### src/rtl/pipe_stage_reg.sv
// ---------------------------------------------------------------------------
// pipe_stage_reg
//
// Flow-controlled pipeline stage register that carries one control vector
// and one data vector per beat under a valid/ready handshake.  It supports
// stall (backpressure), flush (bubble insertion) and an optional one-entry
// skid buffer that removes the combinational out_ready -> in_ready path.
//
// A bubble (out_valid=0) always presents an all-zero control vector, so a
// downstream stage never sees a stray register or memory write enable.
//
// Parameters
//   DATA_W  width of the data payload
//   CTRL_W  width of the control payload
//   SKID    0: single register, in_ready depends combinationally on out_ready
//           1: main register plus one skid entry, in_ready independent of
//              out_ready
//
// Ports
//   clk        rising-edge clock
//   reset      synchronous, active-high reset (highest priority)
//   flush      synchronous squash of every held beat (second priority)
//   in_valid   upstream beat present
//   in_ready   stage can accept a beat this cycle
//   in_ctrl    upstream control vector
//   in_data    upstream data vector
//   out_valid  downstream beat present
//   out_ready  downstream accepts this cycle
//   out_ctrl   held control vector, all-zero whenever out_valid=0
//   out_data   held data vector (holds its last value during bubbles)
// ---------------------------------------------------------------------------
module pipe_stage_reg #(
   parameter int DATA_W = 69,
   parameter int CTRL_W = 3,
   parameter bit SKID   = 1'b0
) (
   input  logic              clk,
   input  logic              reset,
   input  logic              flush,
   input  logic              in_valid,
   output logic              in_ready,
   input  logic [CTRL_W-1:0] in_ctrl,
   input  logic [DATA_W-1:0] in_data,
   output logic              out_valid,
   input  logic              out_ready,
   output logic [CTRL_W-1:0] out_ctrl,
   output logic [DATA_W-1:0] out_data
);

   // Main (output) register, common to both variants.  The control field is
   // kept at zero whenever the valid bit is clear, so the outputs can be
   // driven straight from the registers with no masking logic.
   logic              mainValidReg;
   logic [CTRL_W-1:0] mainCtrlReg;
   logic [DATA_W-1:0] mainDataReg;

   // The main register is free when it is empty or its beat leaves this cycle.
   logic mainFree;
   assign mainFree = !mainValidReg || out_ready;

   assign out_valid = mainValidReg;
   assign out_ctrl  = mainCtrlReg;
   assign out_data  = mainDataReg;

   generate
      if (SKID == 1'b0) begin : gDirect
         // -------------------------------------------------------------
         // Single register.  Ready follows the downstream ready through
         // combinational logic, which is the cheapest option but chains
         // the ready path across stages.
         // -------------------------------------------------------------
         logic inReadyComb;
         assign inReadyComb = !flush && mainFree;
         assign in_ready    = inReadyComb;

         always_ff @(posedge clk) begin
            if (reset) begin
               mainValidReg <= 1'b0;
               mainCtrlReg  <= '0;
               mainDataReg  <= '0;
            end else if (flush) begin
               // Squash the held beat; data is left alone since it is a
               // don't-care while out_valid is low.
               mainValidReg <= 1'b0;
               mainCtrlReg  <= '0;
            end else if (inReadyComb) begin
               mainValidReg <= in_valid;
               if (in_valid) begin
                  mainCtrlReg <= in_ctrl;
                  mainDataReg <= in_data;
               end else begin
                  mainCtrlReg <= '0;
               end
            end
         end
      end else begin : gSkid
         // -------------------------------------------------------------
         // Main register plus a one-entry skid buffer.  in_ready is a
         // function of local state and flush only, so the ready path is
         // broken at this stage.  When the downstream stalls with the
         // main register full, the beat accepted in that same cycle (the
         // upstream could not yet see the stall) lands in the skid entry.
         // -------------------------------------------------------------
         logic              skidValidReg;
         logic [CTRL_W-1:0] skidCtrlReg;
         logic [DATA_W-1:0] skidDataReg;

         logic inReadyComb;
         logic accept;

         assign inReadyComb = !skidValidReg && !flush;
         assign in_ready    = inReadyComb;
         assign accept      = in_valid && inReadyComb;

         always_ff @(posedge clk) begin
            if (reset) begin
               mainValidReg <= 1'b0;
               mainCtrlReg  <= '0;
               mainDataReg  <= '0;
               skidValidReg <= 1'b0;
               skidCtrlReg  <= '0;
               skidDataReg  <= '0;
            end else if (flush) begin
               mainValidReg <= 1'b0;
               mainCtrlReg  <= '0;
               skidValidReg <= 1'b0;
               skidCtrlReg  <= '0;
               skidDataReg  <= '0;
            end else if (mainFree) begin
               if (skidValidReg) begin
                  // The skid beat is older than anything upstream, so it
                  // moves up first.  No accept can coincide with this
                  // because in_ready is low while the skid is occupied.
                  mainValidReg <= 1'b1;
                  mainCtrlReg  <= skidCtrlReg;
                  mainDataReg  <= skidDataReg;
                  skidValidReg <= 1'b0;
                  skidCtrlReg  <= '0;
               end else if (accept) begin
                  mainValidReg <= 1'b1;
                  mainCtrlReg  <= in_ctrl;
                  mainDataReg  <= in_data;
               end else begin
                  mainValidReg <= 1'b0;
                  mainCtrlReg  <= '0;
               end
            end else if (accept) begin
               // Main is full and stalled: park the new beat in the skid.
               skidValidReg <= 1'b1;
               skidCtrlReg  <= in_ctrl;
               skidDataReg  <= in_data;
            end
         end
      end
   endgenerate

endmodule

### config.mk
export PLATFORM = asap7
export DESIGN_NAME = pipe_stage_reg
export DESIGN_NICKNAME = d
export VERILOG_FILES = /design/src/rtl/pipe_stage_reg.sv
export SDC_FILE = /design/constraint.sdc
export NUM_CORES = 1
export LEC_CHECK = 0
export CORE_MARGIN = 1
export CORE_UTILIZATION = 49
export CORNER = BC
export CTS_CLUSTER_DIAMETER = 25
export DETAILED_ROUTE_END_ITERATION = 8
export DONT_BUFFER_PORTS = 1
export GPL_ROUTABILITY_DRIVEN = 0
export GPL_TIMING_DRIVEN = 1
export HOLD_SLACK_MARGIN = 10.0
export PLACE_DENSITY_LB_ADDON = 0.3
export REMOVE_ABC_BUFFERS = 1
export SYNTH_ARGS = -nofsm -noshare
export SYNTH_HDL_FRONTEND = slang
export SYNTH_SLANG_ARGS = --single-unit
### constraint.sdc
# times in ps, capacitances in fF
create_clock -name clk -period 210 [get_ports clk]
set_clock_uncertainty 15 [all_clocks]
set_input_delay 10.5 -clock clk [delete_from_list [all_inputs] [get_ports clk]]
set_output_delay 10.5 -clock clk [all_outputs]
set_load 1 [all_outputs]
# Yosys cells after proc, flatten, opt, wreduce, memory -nomap -nowiden
# Cells that the tools add are included.
# totals
ff_bits	73
latchBits	0
ram_bits	0
romBits	0
input_bits	77
out_inout_bits	74
word_cells	11
n_memories	0
# op_classes
n_addsub	0
multipliers	0
n_div	0
n_lt_le_gt_ge	0
eq_ne	0
shift	0
n_mux	1
n_bitwise	1
n_reduce_logical	6
# ops
operator	n
two-way mux 3 bit	1
AND reduction 3 bit	1
logical NOT 1 bit	2
OR reduction 2 bit	1
logical AND 1 bit	1
logical OR 1 bit	1
NOT 1 bit	1

# Depth between registers and ports, before layout
# Gate-level depths: netlist of the first run.
# logic_depth
word_depth	4
mapped_depth	5
mapped_depth_nobuf	3

# Worst setup path before layout of the first run
# No wires, ideal clock.
# synth_timing
kind	register to register
startpoint	reg mainValidReg, in the netlist out_valid
endpoint	reg mainDataReg[68], in the netlist out_data[68]
setup_ps	10.1
t_arrival_ps	146.6
required_time_ps	184.9
path_slack_ps	38.3
stages_incl_launch_ff	6
n_path_buf	2
cell_sequence	DFFHQNx1 NOR2x2 BUFx6f BUFx6f OR4x1 OA211x2
# synth_between
elab_chain_cells	4
# synth_rtl
element	line_no	source
from (decl)	53	logic mainValidReg;
from (signal assigned)	87	mainValidReg <= in_valid;
logical NOT 1 bit	59	assign mainFree = !mainValidReg || out_ready;
logical OR 1 bit	59	
logical AND 1 bit	73	assign inReadyComb = !flush && mainFree;
AND reduction 3 bit (no source line)	--	
to (signal assigned)	90	mainDataReg <= in_data;
to (decl)	55	logic [DATA_W-1:0] mainDataReg;
# Every way passes these cells.
# A chain may end at the register's enable or synchronous reset.

# Worst setup path in the final report of the first run
# layout_timing
startpoint	reg mainValidReg, in the netlist out_valid
endpoint	reg mainDataReg[2], in the netlist out_data[2]
# Same word-level chain as after synthesis.

==> flow_summary.toml, run 1 <==
[routing]
avgRoutedWirePerCell_um = 1.972
avgViaCountPerCell = 7.015
drcViolationCount = 0
drtAntennaViolNets = 0
dr.pass1.iters = 4
wl_m2_um = 365
m3WireLength_um = 560
dr_total_vias = 4237
top_layer = "M5"
wl_m4_um = 199
drtIter0Drc = 74
wirelength_um = 1191

[place]
dpl_cell_area_um2 = 44.32
numPortBuffers = 0
dp.cells = 383
dp_slack_ps = 24.21
place_hpwl_um = 633.5

[job]
maxCapViolations = 0

[clock_tree]
clkSlewWorstSetupHoldPaths_ps = 26
cts_max_level = 3
clkLatencyLatePin_ps = 45
cts.sinks = 73
post-cts-setup-buffers = 0
cts-buffers-inserted = 9
clk_path_buf_depth = 2
root_buffer = "BUFx2"
cts_tree = "done"

[critical_path]
crit_path_max_incr_delay_ps = 54
crit_top_cell = "BUFx2"
endpoint_kind = "register"
rr_worst_depth = 6
worstPathCellList = "NOR2x2 > BUFx6f > OR4x1 > BUFx2 > OA211x2 > BUFx2"
regToRegEndpoint = "out_data[2]"
timing.rr.start = "out_valid"
path_max_fanout = 40
worst-setup-path-type = "reg2reg"
cp.required_ps = 241
cp_top_family = "flip-flops"
worst-path-buf-inv = 3
reg2reg_slack_ps = 4
critical_path_arrival_ps = 237
critPathSlowestCell = "DFFHQNx2"
cp-start-kind = "register"

[timing]
holdWs_ps = -25.34
fin_setup_tns_ps = 0
setup_ws_ps = 4.051
grt_setup_unrepaired = "false"
finalSetupViolCount = 0
finalCriticalPeriod_ps = 205.9
slew_viol_final = 0
timing.fmax_mhz = 4856
tightest_slew_ps = 96.04
hold_violations = 13
relSlewSlack_pct = 69.99
fin_crit_sh_pct = 98.07

[synth]
yosys.cell_types.count = 14
syn_area_um2 = 44.69
seq_area_frac_synth_pct = 47.63
syn-instance-count = 342
synth-seq-cells = 73
yosys_warnings = 1
avgSynthCellArea_um2 = 0.1307

[final_layout]
final_cells = 604
final_util_pct = 68.25
mostFrequentLayoutCell = "BUFx2"
final_cell_area_um2 = 61.29
syn_to_final_growth_pct = 37.16
final_cell_mix = "BUFx2 (215), INVx1 (80), DFFHQNx1 (72), OA211x2 (70), OR4x1 (68)"
fillerInstances = 422
nNetsFinal = 606
drive_above_1_share_pct = 56.55
diodes = 0

[die]
num_rows = 35
die-area_um2 = 133.4
die_w_um = 11.55
initial_utilization_pct = 49.76
ios = 151
core_um2 = 89.81
die_y_um = 11.55

[power]
p_per_area_nw_per_um2 = 19530
ir_worst_vdd_uv = 7267
p_total_mw = 1.197
p_leak_nw = 39.90

[hold_path]
whs_endpoint = "out_data[19]"
holdCritStartpoint = "in_data[19]"
hold_path_class = "in2reg"
worst_hold_path.num_cells = 2

[status]
violations = "negative hold slack"
outcome = "finished with violations"

[global_routing]
grt.total_usage_pct = 9.315
grt_pass1_wl_um = 1634
grt_pass1_vias = 3542
grt_max_degree = 78
gr-total-overflow = 0
-- Yosys cell counts --
cell type  number  area (um2)
BUFx4f          1      0.1166
OR5x1           7      0.8165
OA211x2        70       8.165
OR2x2           1     0.08748
BUFx3           2      0.1750
NAND2x1         3      0.2624
BUFx2          27       1.968
OR4x1          68       6.940
NOR2x1          1     0.08748
BUFx6f          7       1.021
OAI21x1         1      0.1166
DFFHQNx1       73       21.29
INVx1          80       3.499
NOR2x2          1      0.1458
-- how the worst max path moves through the flow --
stage	start	to	cells past startpoint
global route	out_valid	out_data[46]	6
CTS	out_valid	out_data[63]	6
finish	out_valid	out_data[2]	6
floorplan	in_valid	out_data[0]	3
detailed placement	out_valid	out_data[23]	4
global placement	out_valid	out_data[8]	4
-- sequential cells by signal, indices dropped and copies added, names as in the netlist --
| name | count |
|---|---|
| out_data | 69 |
| out_valid | 1 |
| out_ctrl | 3 |
-- routing by layer --
layer  GRT usage [%]  vias to the layer above
M7                 0                        -
M6                 0                        0
M5             3.879                        0
M4             6.153                       95
M3             17.02                      433
M2             19.09                     2125
M1                 -                     1584
-- logic make-up (layout without fill, tap and decap cells) --
kind of cell           count (synthesis)  count (layout)  synth area share [%]
AOI/OAI and AO/OA                     71              71                 18.53
buffers and inverters                117             309                 15.17
DFF                                   73              73                 47.63
and+or+nand+nor                       81              81                 18.66
-- final cells by class --
cell class	instances	area [um2]	area share, %
Clock buffer	14	1.837	2.997
Clock inverter	2	0.1458	0.2379
Inverter	80	3.499	5.709
Multi-Input combinational cell	152	16.62	27.12
Sequential cell	73	21.30	34.75
Tap cell	70	2.041	3.330
Timing Repair Buffer	213	15.85	25.86
-- power by group --
part,switching (mW),internal [mW]
clock,0.192,0.217
combinational,0.0921,0.121
sequential,0.0109,0.564
total,0.295,0.902
-- what timing repair did --
action / in CTS / in global routing
endpoints found under the hold margin: 73 / 73
resized for setup: 0 / 2
setup endpoints to repair: 0 / 12
hold buffers: 102 / 103
Note: power is estimated with default switching activity, not from simulation.
==> inputs of run 2 (changes only) <==
--- a/config.mk
+++ b/config.mk
@@ -5,6 +5,8 @@
 export SDC_FILE = /design/constraint.sdc
 export NUM_CORES = 1
 export LEC_CHECK = 0
+export ABC_AREA = 1
+export CAP_MARGIN = 25
 export CORE_MARGIN = 1
 export CORE_UTILIZATION = 49
 export CORNER = BC
==> flow_summary.toml, run 2 <==
[status]
outcome = "finished with violations"
violations = "negative hold slack"

[synth]
syn-instance-count = 413
syn_area_um2 = 56.95
synth_area_leaders = "DFFHQNx1 (37%), NAND3x1 (19%), AOI21x1 (15%)"
synth_most_common_cell = "INVx1"
yosys.cell_types.count = 14
synth_common_cells = "INVx1 (75), AOI21x1 (74), DFFHQNx1 (73)"
avgSynthCellArea_um2 = 0.1379
synth_ff_type = "DFFHQNx1"
yosys.area.top_type_share_pct = 37.38
yosys_warnings = 1
synth-seq-cells = 73
yosysTopAreaCell = "DFFHQNx1"
seq_area_frac_synth_pct = 37.38
synthArstFlopShare_pct = 0

[power]
seqPwrFrac_pct = 48.7
p_leak_nw = 45.43
power.internal_mw = 0.8116
p_per_area_nw_per_um2 = 15390
pwr-share-comb_pct = 23.8
switching_share_pct = 29.61
ir_worst_vdd_uv = 7019
pwr-share-clk_pct = 27.5
power_switching_mw = 0.3414

[clock_tree]
cts-buffers-inserted = 9
clkSlewWorstSetupHoldPaths_ps = 16
cts.sinks = 73
cts_tree = "done"
clkLatencyLatePin_ps = 46
cts_max_level = 3
root_buffer = "BUFx4"
clk_path_buf_depth = 2

[critical_path]
critPathSlowestCell = "DFFHQNx1"
worstPathCellList = "INVx2 > AOI21x1 > BUFx24 > NAND3x1 > BUFx2 > AOI21x1 > BUFx2"
critical_path_arrival_ps = 237
reg2reg_slack_ps = 2
timing.rr.start = "out_valid"
crit_path_max_incr_delay_ps = 46
endpoint_kind = "register"
path_max_fanout = 35
regToRegEndpoint = "out_data[1]"
cp_top_family = "buffers and inverters"
cp.required_ps = 239
worst-path-buf-inv = 4
rr_worst_depth = 7
cp-start-kind = "register"
worst-setup-path-type = "reg2reg"
cp_num_cells = 7

[die]
die_y_um = 12.78
core_um2 = 113.2
ios = 151
num_rows = 39
initial_utilization_pct = 50.33
die-area_um2 = 163.3
die_w_um = 12.78

[final_layout]
nNetsFinal = 688
diodes = 0
final_cell_mix = "BUFx2 (220), INVx1 (74), AOI21x1 (74), DFFHQNx1 (73), OAI21x1 (70)"
final_cell_area_um2 = 74.91
largest_reg_flops = 69
syn_to_final_growth_pct = 31.54
drive_above_1_share_pct = 40.16
mostFrequentLayoutCell = "BUFx2"

[timing]
finalSetupViolCount = 0
fin_crit_sh_pct = 99.17
slew_viol_final = 0
relSlewSlack_pct = 45.28
finalCriticalPeriod_ps = 208.2
hold_violations = 70
holdWs_ps = -31.90
tightest_slew_ps = 175.1
timing.fmax_mhz = 4802

[routing]
drcViolationCount = 0
dr_total_vias = 4432
drtAntennaViolNets = 0
drtIter0Drc = 75
wirelength_um = 1330
avgRoutedWirePerCell_um = 1.919
avgViaCountPerCell = 6.395
dr.pass1.iters = 4

[global_routing]
m3_usage_pct = 15.65
grt_pass1_wl_um = 1877
grt_pass1_vias = 3770
grt_max_degree = 75
gr-total-overflow = 0
top_usage_layer = "M2"
m4_usage_pct = 5.125
use_m2_pct = 19.38
grt.total_usage_pct = 8.886

[place]
numPortBuffers = 0
dpl_cell_area_um2 = 57.49
place_hpwl_um = 737.2

[hold_path]
holdCritStartpoint = "in_data[45]"
worst_hold_path.num_cells = 3
whs_endpoint = "out_data[45]"
hold_path_class = "in2reg"

[job]
maxCapViolations = 0
run 2: changes by cell type after synthesis, moves of 3 or more:
cell / previous run / this run
AND2x2: 0 / 3
AOI21x1: 0 / 74
BUFx3: 2 / 6
INVx1: 80 / 75
NAND2x1: 3 / 7
NAND3x1: 0 / 69
OA211x2: 70 / 0
OAI21x1: 1 / 70
OR4x1: 68 / 0
OR5x1: 7 / 0
run 2: per-layer routing:
layer	vias to the layer above	part of all wire (%)	wire (um)
M5	0	5.3	70
M6	0	0	0
M3	309	48	634
M1	1736	-	-
M2	2302	34	446
M4	85	13	178
M7	-	0	0
run 2: layout make-up:
| type | instances | area (um2) |
|---|---|---|
| timing repair buffer | 226 | 17.69 |
| tap | 78 | 2.274 |
| inverter | 76 | 3.353 |
| clock buffer | 15 | 1.400 |
| sequential | 73 | 21.29 |
| multi-input combinational | 225 | 28.91 |
| fill | 532 | 38.24 |
run 2: power by group through the flow:
| stage | sequential, mW | clock, mW | combinational (mW) |
|---|---|---|---|
| CTS | 0.561 | 0.323 | 0.209 |
| global placement | 0.579 | 0 | 0.149 |
| finish | 0.561 | 0.318 | 0.274 |
| detailed placement | 0.579 | 0 | 0.151 |
| global route | 0.561 | 0.339 | 0.286 |
| floorplan | 0.578 | 0 | 0.136 |
run 2: cell families after synthesis:
| kind of cell | after synthesis | synth area share [%] |
|---|---|---|
| buffers and inverters | 115 | 11.85 |
| DFF | 73 | 37.38 |
| AOI/OAI and AO/OA | 145 | 29.65 |
| and+or+nand+nor | 80 | 21.12 |
run 2: worst max path at each step:
stage	start	to
2_1_floorplan	out_valid	out_ctrl[0]
3_3_place_gp	out_valid	out_data[5]
3_5_place_dp	out_valid	out_data[46]
4_1_cts	out_valid	out_data[5]
5_1_grt	out_valid	out_data[1]
6_report	out_valid	out_data[1]
run 2: worst reg2reg max path, stage by stage, from the launching register on:
cell and delay [ps]:
DFFHQNx1 46, INVx2 12, AOI21x1 18, BUFx24 29, NAND3x1 42, BUFx2 19
AOI21x1 6, BUFx2 18
run 2: repair_timing:
| item | CTS | global route |
|---|---|---|
| hold buffers | 101 | 116 |
| setup buffers | 0 | 0 |
| hold endpoints to repair | 73 | 73 |
run 2: metrics by stage:
step | instances | utilization [%] | total power, mW | setup TNS (ps) | worst slack, ps
after floorplan | 374 | - | 0.7146 | -12173 | -166.8
after global placement | 461 | 50.81 | 0.7280 | 0 | 42.21
after detailed placement | 461 | 50.81 | 0.7299 | 0 | 40.68
after CTS | 577 | 58.64 | 1.093 | 0 | 16.19
after global routing | 693 | 66.20 | 1.186 | -12.49 | -2.697
final | 693 | 66.20 | 1.153 | 0 | 1.751
==> inputs of run 3 (changes only) <==
==> constraint.sdc (replaced) <==
# times in ps, capacitances in fF
create_clock -name clk -period 230 [get_ports clk]
set_clock_uncertainty 15 [all_clocks]
set_input_delay 11.5 -clock clk [delete_from_list [all_inputs] [get_ports clk]]
set_output_delay 11.5 -clock clk [all_outputs]
set_load 1 [all_outputs]
==> flow_summary.toml, run 3 (synthesis gave the netlist of run 2 again) <==
[timing]
relSlewSlack_pct = 32.81
hold_violations = 71
tightest_slew_ps = 215.0
slew_viol_final = 0
finalCriticalPeriod_ps = 200.7
setup_ws_ps = 29.33
fin_crit_sh_pct = 87.25
holdWs_ps = -32.71
finalSetupViolCount = 0
timing.fmax_mhz = 4983
grt_setup_unrepaired = "false"

[clock_tree]
cts.sinks = 73
root_buffer = "BUFx4"
clkSlewWorstSetupHoldPaths_ps = 17
clkLatencyLatePin_ps = 47
cts-buffers-inserted = 9
cts_tree = "done"
post-cts-setup-buffers = 0
clk_path_buf_depth = 2
cts_max_level = 3
postCtsHoldBufs = 101

[power]
p_per_area_nw_per_um2 = 14550
p_leak_nw = 46.35
p_total_mw = 1.091
ir_worst_vdd_uv = 7830

[final_layout]
diodes = 0
fillerInstances = 552
final_cell_mix = "BUFx2 (222), INVx1 (74), AOI21x1 (74), DFFHQNx1 (73), OAI21x1 (70)"
nNetsFinal = 693
largest_reg_flops = 69
final_cells = 699
drive_above_1_share_pct = 40.74
syn_to_final_growth_pct = 31.72
final_util_pct = 66.29
mostFrequentLayoutCell = "BUFx2"

[hold_path]
holdCritStartpoint = "in_data[19]"
hold_path_class = "in2reg"
whs_endpoint = "out_data[19]"
worst_hold_path.num_cells = 3

[routing]
drtAntennaViolNets = 0
dr_total_vias = 4469
dr.pass1.iters = 2
wl_m4_um = 179
drtIter0Drc = 35
avgRoutedWirePerCell_um = 1.827
m3WireLength_um = 598
avgViaCountPerCell = 6.393
wl_m2_um = 433
wirelength_um = 1277
drcViolationCount = 0

[global_routing]
grt_pass1_wl_um = 1836
grt.total_usage_pct = 8.792
grt_max_degree = 75
grt_pass1_vias = 3724
gr-total-overflow = 0

[critical_path]
rr_worst_depth = 7
cp_top_family = "buffers and inverters"
endpoint_kind = "register"
critPathSlowestCell = "DFFHQNx1"
reg2reg_slack_ps = 29
worst-setup-path-type = "reg2reg"
crit_path_max_incr_delay_ps = 48
worst-path-buf-inv = 4
cp-start-kind = "register"
regToRegEndpoint = "out_data[23]"
path_max_fanout = 19
worstPathCellList = "INVx2 > AOI21x1 > BUFx6f > NAND3x1 > BUFx2 > AOI21x1 > BUFx2"
timing.rr.start = "out_valid"
cp.required_ps = 255
critical_path_arrival_ps = 226

[status]
violations = "negative hold slack"
outcome = "finished with violations"

[die]
die_w_um = 12.78
die-area_um2 = 163.3
die_y_um = 12.78
core_um2 = 113.2
initial_utilization_pct = 50.33
num_rows = 39
ios = 151

[job]
maxCapViolations = 0

[place]
dp_slack_ps = 60.05
numPortBuffers = 0
dp.cells = 463
place_hpwl_um = 754.6
[run 3: changes by cell type in the layout (fill, tap and decap cells not counted), sizes merged]
cell / previous run / this run
BUF: 241 / 246
INV: 76 / 77
[run 3: worst max path at each step]
stage | from | to | slack [ps] | cells after the start
after CTS | out_valid | in_ready | 33 | 3
after floorplan | out_valid | out_ctrl[0] | -147 | 4
after detailed placement | out_valid | out_data[46] | 60 | 5
after global routing | out_valid | out_data[8] | 23 | 7
final | out_valid | out_data[23] | 29 | 7
after global placement | out_valid | out_data[23] | 63 | 4
[run 3: worst min-delay path, cell delays in order]
cell	delay, ps
NAND3x1	10
AOI21x1	7
BUFx2	13
[run 3: cell type report]
cell class	count	area (um2)	area share, %
clock buffer	15	1.720	2.293
clock inverter	1	0.07290	0.09718
inverter	76	3.353	4.470
multi-input combinational	225	28.91	38.54
sequential	73	21.29	28.38
tap	78	2.274	3.032
timing repair buffer	231	17.39	23.19
[run 3: report_power, final]
part	switching, mW	internal [mW]	total (mW)
sequential	0.00625	0.505	0.512
clock	0.169	0.181	0.350
combinational	0.132	0.0981	0.230
total	0.307	0.784	1.09
[run 3: layer usage]
layer  track usage [%]  up-vias  part of all wire [%]
M6                   0        0                     0
M1                   -     1747                     -
M7                   0        -                     0
M2               18.54     2316                    34
M5               3.511        0                   5.1
M3               16.27      328                    47
M4               5.198       78                    14
[run 3: per-stage QoR]
stage / cell area (um2) / TNS [ps]
finish: 75.01 / 0
global route: 75.01 / 0
CTS: 66.34 / 0
detailed placement: 57.08 / 0
global placement: 57.08 / 0
floorplan: 53.54 / -10694
